--- config.mk ---
export PLATFORM = ihp-sg13g2
export DESIGN_NAME = alu_arbiter
export DESIGN_NICKNAME = d
export VERILOG_FILES = /design/src/rtl/alu_arbiter.sv
export SDC_FILE = /design/constraint.sdc
export NUM_CORES = 1
export LEC_CHECK = 0
export BUFFER_PORTS_ARGS = -buffer_cell sg13g2_buf_4
export CORE_MARGIN = 24
export CORE_UTILIZATION = 46
export DETAILED_ROUTE_END_ITERATION = 10
export PLACE_DENSITY = 0.87
export SETUP_SLACK_MARGIN = 0.5
export SLEW_MARGIN = 10
export SYNTH_ARGS = -nofsm -noshare
export SYNTH_HDL_FRONTEND = slang
export SYNTH_SLANG_ARGS = --single-unit
--- constraint.sdc ---
create_clock -name clk -period 2.4 [get_ports clk]
set_input_delay 0.48 -clock clk [delete_from_list [all_inputs] [get_ports clk]]
set_output_delay 0.48 -clock clk [all_outputs]
set_load 0.03 [all_outputs]
--- src/rtl/alu_arbiter.sv ---
// alu_arbiter
//   Shares one W-bit add/AND datapath between three requesters: the AC path
//   (TAD/AND), the ISZ memory-increment path and the PC incrementer. Each
//   operation takes IDLE -> EXEC -> DONE. The grant is made in IDLE. The
//   datapath is driven combinationally during EXEC. The result is captured
//   at the end of EXEC, and a one-cycle ack pulses in DONE.
//
//   Build option: define ALU_ARB_FIXED_PRIO_EN to use fixed priority
//   PC > ISZ > AC. The default is round-robin starting after the last grant.
//
// Ports
//   clk, reset             clock, synchronous active-high reset
//   ac_req/op/a/b/ci       AC-path request (op 0 = add, 1 = AND)
//   isz_req, isz_d         ISZ increment request and word
//   pc_req, pc_d           PC increment request and value
//   ac_ack/isz_ack/pc_ack  one-cycle done pulses
//   res, res_co, res_zero  registered result, carry-out, (res == 0)
//   busy                   high in EXEC and DONE
//   alu_a/b/ci/oe_add/oe_and  datapath controls, zero outside EXEC
//   alu_s, alu_co          datapath result and carry-out
module alu_arbiter #(
    parameter int W = 12
) (
    input  logic         clk,
    input  logic         reset,
    input  logic         ac_req,
    input  logic         ac_op,
    input  logic [W-1:0] ac_a,
    input  logic [W-1:0] ac_b,
    input  logic         ac_ci,
    input  logic         isz_req,
    input  logic [W-1:0] isz_d,
    input  logic         pc_req,
    input  logic [W-1:0] pc_d,
    output logic         ac_ack,
    output logic         isz_ack,
    output logic         pc_ack,
    output logic [W-1:0] res,
    output logic         res_co,
    output logic         res_zero,
    output logic         busy,
    output logic [W-1:0] alu_a,
    output logic [W-1:0] alu_b,
    output logic         alu_ci,
    output logic         alu_oe_add,
    output logic         alu_oe_and,
    input  logic [W-1:0] alu_s,
    input  logic         alu_co
);

    typedef enum logic [1:0] {S_IDLE, S_EXEC, S_DONE} state_t;

    localparam logic [1:0] G_AC  = 2'd0;
    localparam logic [1:0] G_ISZ = 2'd1;
    localparam logic [1:0] G_PC  = 2'd2;

    state_t       r_state, w_next;
    logic [1:0]   r_g;
    logic [1:0]   r_lp;
    logic [1:0]   w_win;
    logic         w_any;
    logic [W-1:0] r_res;
    logic         r_co, r_zero;
    logic         r_ac_ack, r_isz_ack, r_pc_ack;
    logic [W-1:0] w_a, w_b;
    logic         w_ci, w_oe_add, w_oe_and;

    assign w_any = ac_req | isz_req | pc_req;

    // Winner selection; only consumed in IDLE when w_any is high.
    always_comb begin
        w_win = G_AC;
`ifdef ALU_ARB_FIXED_PRIO_EN
        if (pc_req)       w_win = G_PC;
        else if (isz_req) w_win = G_ISZ;
        else              w_win = G_AC;
`else
        // Search order starts with the requester after the last grant.
        case (r_lp)
            G_AC: begin
                if (isz_req)     w_win = G_ISZ;
                else if (pc_req) w_win = G_PC;
                else             w_win = G_AC;
            end
            G_ISZ: begin
                if (pc_req)      w_win = G_PC;
                else if (ac_req) w_win = G_AC;
                else             w_win = G_ISZ;
            end
            default: begin
                if (ac_req)       w_win = G_AC;
                else if (isz_req) w_win = G_ISZ;
                else              w_win = G_PC;
            end
        endcase
`endif
    end

    // Next-state logic.
    always_comb begin
        w_next = r_state;
        case (r_state)
            S_IDLE:  if (w_any) w_next = S_EXEC;
            S_EXEC:  w_next = S_DONE;
            S_DONE:  w_next = S_IDLE;
            default: w_next = S_IDLE;
        endcase
    end

    // Datapath drive. Every line is zero outside EXEC, so the datapath
    // output stays tri-stated. Increments reuse the adder as d + 0 + 1.
    always_comb begin
        w_a      = '0;
        w_b      = '0;
        w_ci     = 1'b0;
        w_oe_add = 1'b0;
        w_oe_and = 1'b0;
        if (r_state == S_EXEC) begin
            case (r_g)
                G_AC: begin
                    w_a = ac_a;
                    w_b = ac_b;
                    if (ac_op) begin
                        w_oe_and = 1'b1;
                    end else begin
                        w_ci     = ac_ci;
                        w_oe_add = 1'b1;
                    end
                end
                G_ISZ: begin
                    w_a      = isz_d;
                    w_ci     = 1'b1;
                    w_oe_add = 1'b1;
                end
                G_PC: begin
                    w_a      = pc_d;
                    w_ci     = 1'b1;
                    w_oe_add = 1'b1;
                end
                default: ;
            endcase
        end
    end

    always_ff @(posedge clk) begin
        if (reset) begin
            r_state   <= S_IDLE;
            r_g       <= G_AC;
            r_lp      <= G_PC;
            r_res     <= '0;
            r_co      <= 1'b0;
            r_zero    <= 1'b1;
            r_ac_ack  <= 1'b0;
            r_isz_ack <= 1'b0;
            r_pc_ack  <= 1'b0;
        end else begin
            r_state   <= w_next;
            r_ac_ack  <= 1'b0;
            r_isz_ack <= 1'b0;
            r_pc_ack  <= 1'b0;
            case (r_state)
                S_IDLE: begin
                    if (w_any) begin
                        r_g  <= w_win;
`ifndef ALU_ARB_FIXED_PRIO_EN
                        r_lp <= w_win;
`endif
                    end
                end
                S_EXEC: begin
                    r_res  <= alu_s;
                    // The adder carry is meaningless when the AND output is selected.
                    r_co   <= w_oe_and ? 1'b0 : alu_co;
                    r_zero <= (alu_s == '0);
                    // Registered so the ack lines up with DONE.
                    r_ac_ack  <= (r_g == G_AC);
                    r_isz_ack <= (r_g == G_ISZ);
                    r_pc_ack  <= (r_g == G_PC);
                end
                default: ;
            endcase
        end
    end

    assign ac_ack     = r_ac_ack;
    assign isz_ack    = r_isz_ack;
    assign pc_ack     = r_pc_ack;
    assign res        = r_res;
    assign res_co     = r_co;
    assign res_zero   = r_zero;
    assign busy       = (r_state != S_IDLE);
    assign alu_a      = w_a;
    assign alu_b      = w_b;
    assign alu_ci     = w_ci;
    assign alu_oe_add = w_oe_add;
    assign alu_oe_and = w_oe_and;

endmodule

==> impl_metrics.env, run 1 <==
export IMPL_grt_pass1_wl_um=12600
export IMPL_core_area_um2=4960
export IMPL_synthTopCellsByArea="dfrbpq_1 (44%), mux2_1 (8.9%), nand2_1 (8.3%)"
export IMPL_cap_violations=0
export IMPL_clk_latency_ns=0.19
export IMPL_path_max_fanout=7
export IMPL_pre_cts_slack_ns=0.881
export IMPL_vias=1576
export IMPL_skew_ns=0.00378
export IMPL_yosysUniqueCellTypes=27
export IMPL_setup_worst_path_end_class="output port"
export IMPL_path_delay_family="buffers and inverters"
export IMPL_cp_data_required_time_ns=1.92
export IMPL_netlist_area_um2=2450
export IMPL_ctsRootBufferMaster="buf_4"
export IMPL_drv_fanout=0
export IMPL_start_util_pct=49.3
export IMPL_drtAntennaViolNets=0
export IMPL_wl_per_cell_um=28.7
export IMPL_row_count=18
export IMPL_whs_ns=0.301
export IMPL_path_clk_slew_ns=0.05
export IMPL_area_growth_pct=74.7
export IMPL_synth_seq_cells=22
export IMPL_setup_tns_ns=0
export IMPL_cts_sinks=22
export IMPL_synth_cells=162
export IMPL_cts_setup_buffers=0
export IMPL_routed_wl_um=8760
export IMPL_max_slew_margin_rel_pct=91.5
export IMPL_cpMostUsedCell="buf_1"
export IMPL_fin_crit_ns=1.74
export IMPL_cts_tree="done"
export IMPL_rsz0062_at_grt="no"
export IMPL_route_detailed_drc=0
export IMPL_synth_top_area_share_pct=44.0
export IMPL_drive_above_1_share_pct=40.0
export IMPL_io_pins=113
export IMPL_ctsHoldBuffers=0
export IMPL_power_mw=1.00
export IMPL_vias_per_cell=5.17
export IMPL_die_area_um2=14600
export IMPL_grt_max_degree=9
export IMPL_synth_top_cell_by_area="dfrbpq_1"
export IMPL_p_leak_nw=86.2
export IMPL_cts_htree_levels=2
export IMPL_status="finished, final reports clean"
export IMPL_synth_seq_area_share_pct=44.0
export IMPL_critPathArrivalTime_ns=1.26
export IMPL_fp_dieW_um=121
export IMPL_ir_drop_v=0.00195
export IMPL_track_usage_pct=8.18
export IMPL_avgSynthCellArea_um2=15.1
export IMPL_dieHeight_um=121
export IMPL_crit_type="reg2out"
export IMPL_cp_slowest_cell="dfrbpq_1"
export IMPL_hp_class="reg2reg"
export IMPL_worst_path_buf_inv=3
export IMPL_clock_fmax_mhz=576
export IMPL_gp_congestion=0.590
export IMPL_worstMarginPinSlew_ns=0.214
export IMPL_timing_final_crit_share_pct=72.3
export IMPL_grt_overflow_total=0
export IMPL_grt_pass1_vias=1626
export IMPL_synthFlopType="dfrbpq_1"
export IMPL_finalMaxSlewViolations=0
export IMPL_synth_common_cells="nand2_1 (28), dfrbpq_1 (22), a21oi_1 (16), nor2_1 (16), and2_1 (15)"
export IMPL_finalHoldViolations=0
export IMPL_setup_viol_count_final=0
export IMPL_port_buffer_count=112
export IMPL_nets=373
export IMPL_cts_resized=0
export IMPL_cts_buffer_depth=2
export IMPL_num_tap_cells=0
export IMPL_antenna_cells=0
export IMPL_drt_iter0_drc=95
export IMPL_path_cells="buf_1 -> nor2_2 -> and2_2 -> buf_1 -> and2_1 -> buf_4"
export IMPL_antenna_found_initial=0
export IMPL_setup_ws_ns=0.664
export IMPL_yosysWarningCount=1
export IMPL_synth_most_common_cell="nand2_1"
export IMPL_critical_path_max_stage_delay_ns=0.21
export IMPL_dp_hpwl_um=7640
export IMPL_numCtsBuffers=5
export IMPL_firstDrtPassIters=4
export IMPL_start_kind="flop"
export IMPL_power_density_nw_per_um2=234
report_power, final:
| part | switching, mW | internal [mW] |
|---|---|---|
| Clock | 0.0852 | 0.0794 |
| Sequential | 0.0103 | 0.524 |
| Combinational | 0.150 | 0.153 |
routing by layer:
metal   GRT usage [%]  wire length, um  vias up
Metal1              -                -      833
Metal2           23.3             5230      698
Metal3           10.9             3290       45
Metal4              0              231        0
Metal5              0                0        -
cell families (layout without fill, tap and decap cells):
kind of cell,count (synthesis),after routing,synth area share (%)
AND/OR/NAND/NOR,79,79,26.8
AO/OA/AOI/OAI,34,34,13.8
flip-flops,22,22,44.0
buffers and inverters,14,136,6.15
multiplexers,12,12,8.89
other,1,22,0.296
worst paths after layout:
path	depth (start not counted)	start	endpoint	slack, ns
max	6	r_g[1]	alu_b[10]	0.66
min	2	res[3]	res[3]	0.30
max reg2reg	5	r_g[1]	res_co	1.47
min reg2reg	2	res[3]	res[3]	0.30
cell type report:
type                       instances  area (um^2)
timing repair buffer             126         1730
fill                             184          684
inverter                           3         18.1
sequential                        22         1080
clock inverter                     2         10.9
clock buffer                       5         72.6
multi-input combinational        125         1210
tie                               22          160
through the flow:
step                      area [um^2]  util [%]  instances
after floorplan                  2600         -        183
after global placement           4200      84.5        298
after detailed placement         4200      84.5        298
after CTS                        4280      86.2        305
after global routing             4280      86.2        305
final                            4280      86.2        305
layout by cell type (no fill, tap or decap), types with 3 or more instances in the layout:
master / count
a21oi_1: 16
a22oi_1: 13
and2_1: 15
buf_1: 14
buf_4: 117
dfrbpq_1: 22
inv_1: 4
mux2_1: 12
nand2_1: 28
nand3_1: 3
nor2_1: 16
nor2b_1: 3
nor4_1: 3
o21ai_1: 3
tiehi: 22
worst reg2reg max path: stages, from the launching register on:
cell and delay, ns:
dfrbpq_1 0.22, buf_1 0.21, nor2_2 0.09, nand2_1 0.07, nand3_1 0.11, a21oi_1 0.10
sequential cells by signal, indices dropped and copies added, names as in the netlist:
| name | cells |
|---|---|
| res_co | 1 |
| ac_ack | 1 |
| r_lp | 1 |
| pc_ack | 1 |
| r_state | 2 |
| r_g | 2 |
| res | 12 |
| isz_ack | 1 |
| res_zero | 1 |
Power figures use the tool's default switching activity.
==> run 2, diff against run 1 <==
Settings changed: ABC_AREA set to 1, CORE_UTILIZATION 46 to 39, PLACE_DENSITY 0.87 to 0.78.
Clock period 2.4 ns to 1.4 ns, I/O delays scaled along.
==> impl_metrics.env, run 2 <==
export IMPL_yosysWarningCount=1
export IMPL_antenna_found_initial=0
export IMPL_seq_area_um2=1080
export IMPL_grtUsagemetal4_pct=0
export IMPL_grt_pass1_wl_um=12500
export IMPL_finalHoldViolations=0
export IMPL_avgSynthCellArea_um2=13.8
export IMPL_pre_cts_slack_ns=0.240
export IMPL_cts_htree_levels=2
export IMPL_cts_buffer_depth=2
export IMPL_setup_worst_path_end_class="output port"
export IMPL_reg2reg_from="r_state[0]"
export IMPL_path_clk_slew_ns=0.04
export IMPL_grt_max_degree=9
export IMPL_cp_data_required_time_ns=1.12
export IMPL_finalMaxSlewViolations=0
export IMPL_clk_latency_ns=0.19
export IMPL_max_slew_margin_rel_pct=94.0
export IMPL_cap_violations=0
export IMPL_power_mw=1.97
export IMPL_die_area_um2=16300
export IMPL_io_pins=113
export IMPL_dp_hpwl_um=7550
export IMPL_r2r_cells=8
export IMPL_synth_top_cell_by_area="dfrbpq_1"
export IMPL_final_cell_mix="buf_4 (92), buf_8 (37), nand2_1 (28)"
export IMPL_drtAntennaViolNets=0
export IMPL_row_count=20
export IMPL_synth_top_area_share_pct=43.5
export IMPL_ctsRootBufferMaster="buf_4"
export IMPL_critical_path_max_stage_delay_ns=0.21
export IMPL_final_common_cell="buf_4"
export IMPL_drv_fanout=0
export IMPL_wl_per_cell_um=27.4
export IMPL_drive_above_1_share_pct=52.6
export IMPL_gp_congestion=0.553
export IMPL_hp_start="reset"
export IMPL_path_cells="inv_4 -> nor2_2 -> buf_2 -> a22oi_1 -> a21oi_2 -> buf_8"
export IMPL_r2r_end="res[3]"
export IMPL_start_kind="flop"
export IMPL_setup_tns_ns=0
export IMPL_ir_drop_v=0.00410
export IMPL_yosysUniqueCellTypes=19
export IMPL_grt_overflow_total=0
export IMPL_path_max_fanout=5
export IMPL_fp_dieW_um=128
export IMPL_whs_path_depth=2
export IMPL_cts_tree="done"
export IMPL_hold_end="r_g[1]"
export IMPL_setup_ws_ns=0.110
export IMPL_multi_input_area_um2=1210
export IMPL_ctsHoldBuffers=0
export IMPL_largest_reg_flops=12
export IMPL_synth_most_common_cell="nand2_1"
export IMPL_hp_class="in2reg"
export IMPL_p_leak_nw=123
export IMPL_route_detailed_drc=0
export IMPL_cp_slowest_cell="dfrbpq_2"
export IMPL_power_density_nw_per_um2=389
export IMPL_numCtsBuffers=5
export IMPL_drt_iter0_drc=94
export IMPL_synth_seq_area_share_pct=43.5
export IMPL_netlist_area_um2=2480
export IMPL_clock_fmax_mhz=775
export IMPL_vias_per_cell=5.11
export IMPL_status="finished, final reports clean"
export IMPL_cts_sinks=22
export IMPL_skew_ns=0.00133
export IMPL_synth_seq_cells=22
export IMPL_num_fill_cells=231
export IMPL_grt_pass1_vias=1806
export IMPL_crit_type="reg2out"
export IMPL_crit_start="r_g[0]"
export IMPL_use_metal3_pct=10.3
export IMPL_core_area_um2=6020
export IMPL_top_usage_layer="Metal2"
export IMPL_firstDrtPassIters=4
export IMPL_worstMarginPinSlew_ns=0.151
export IMPL_setup_viol_count_final=0
export IMPL_rsz0062_at_grt="yes"
export IMPL_fin_crit_ns=1.29
export IMPL_routed_wl_um=9490
export IMPL_track_usage_pct=7.31
export IMPL_r2r_slack_ns=0.51
export IMPL_nets=414
export IMPL_synth_common_cells="nand2_1 (30), a21oi_1 (28), dfrbpq_1 (22)"
export IMPL_dieHeight_um=128
export IMPL_timing_final_crit_share_pct=92.1
export IMPL_critPathArrivalTime_ns=1.01
export IMPL_area_growth_pct=104
export IMPL_vias=1768
export IMPL_num_tap_cells=0
export IMPL_grt_util_metal2_pct=20.2
export IMPL_synthFlopType="dfrbpq_1"
export IMPL_port_buffer_count=112
export IMPL_antenna_cells=0
export IMPL_start_util_pct=41.2
export IMPL_synthTopCellsByArea="dfrbpq_1 (43%), a21oi_1 (10%), nand2_1 (8.8%)"
export IMPL_synth_cells=180
[run 2: cell count changes after synthesis, sizes merged, moves of 3 or more]
cell,before,now
and3,1,12
nand3,3,9
and2,16,0
mux2,12,0
nor4,3,0
inv,3,24
nor2,18,14
o21ai,3,12
a21oi,16,28
[run 2: final cells by class]
class | instances | share of cell area (%)
Inverter | 24 | 3.05
Clock inverter | 2 | 0.215
Clock buffer | 5 | 1.44
Timing Repair Buffer | 148 | 46.8
Tie cell | 22 | 3.16
Multi-Input combinational cell | 123 | 23.9
Sequential cell | 22 | 21.4
[run 2: timing repair]
action | 4_1_cts | 5_1_grt
pin swaps | 6 | 8
resized for setup | 40 | 33
setup buffers | 11 | 11
setup endpoints to repair | 38 | 41
[run 2: logic make-up (layout without fill, tap and decap cells)]
group | Yosys count | after routing | share of synthesized area (%)
buffers and inverters | 34 | 179 | 11.3
other | 1 | 22 | 0.293
flip-flops | 22 | 22 | 43.5
AND/OR/NAND/NOR | 71 | 71 | 25.1
AO/OA/AOI/OAI | 52 | 52 | 19.9
[run 2: where the power goes]
part / internal [mW] / total [mW] / switching [mW]
registers: 0.913 / 0.937 / 0.0240
logic: 0.412 / 0.755 / 0.343
clock network: 0.136 / 0.273 / 0.137
total: 1.46 / 1.97 / 0.504
[run 2: through the flow]
stage                     utilization, %  instance area (um^2)  hold WS, ns  instances
after floorplan                        -                  2740        0.310        201
after global placement              71.4                  4300        0.292        317
after detailed placement            71.4                  4300        0.292        317
after CTS                           78.1                  4700        0.236        335
after global routing                83.9                  5050        0.235        346
final                               83.9                  5050        0.242        346
[run 2: metal layers]
metal   vias up  wire [um]
Metal5        -          0
Metal3       26       3420
Metal2      816       5860
Metal1      926          -
Metal4        0        205
[run 2: worst max-delay path: cells and delay by family, from the launching register on]
family / cells / cell delay (ns)
buffers and inverters: 3 / 0.26
AO/OA/AOI/OAI: 2 / 0.22
flip-flops: 1 / 0.21
AND/OR/NAND/NOR: 1 / 0.11
[run 2: worst max path at each step]
stage          depth (start not counted)  slack [ns]       end
2_1_floorplan                          4        0.42  alu_a[0]
6_report                               6        0.11  alu_a[6]
4_1_cts                                6        0.14  alu_a[0]
3_3_place_gp                           6        0.23  alu_a[3]
5_1_grt                                6        0.04  alu_a[6]
3_5_place_dp                           6        0.24  alu_a[8]
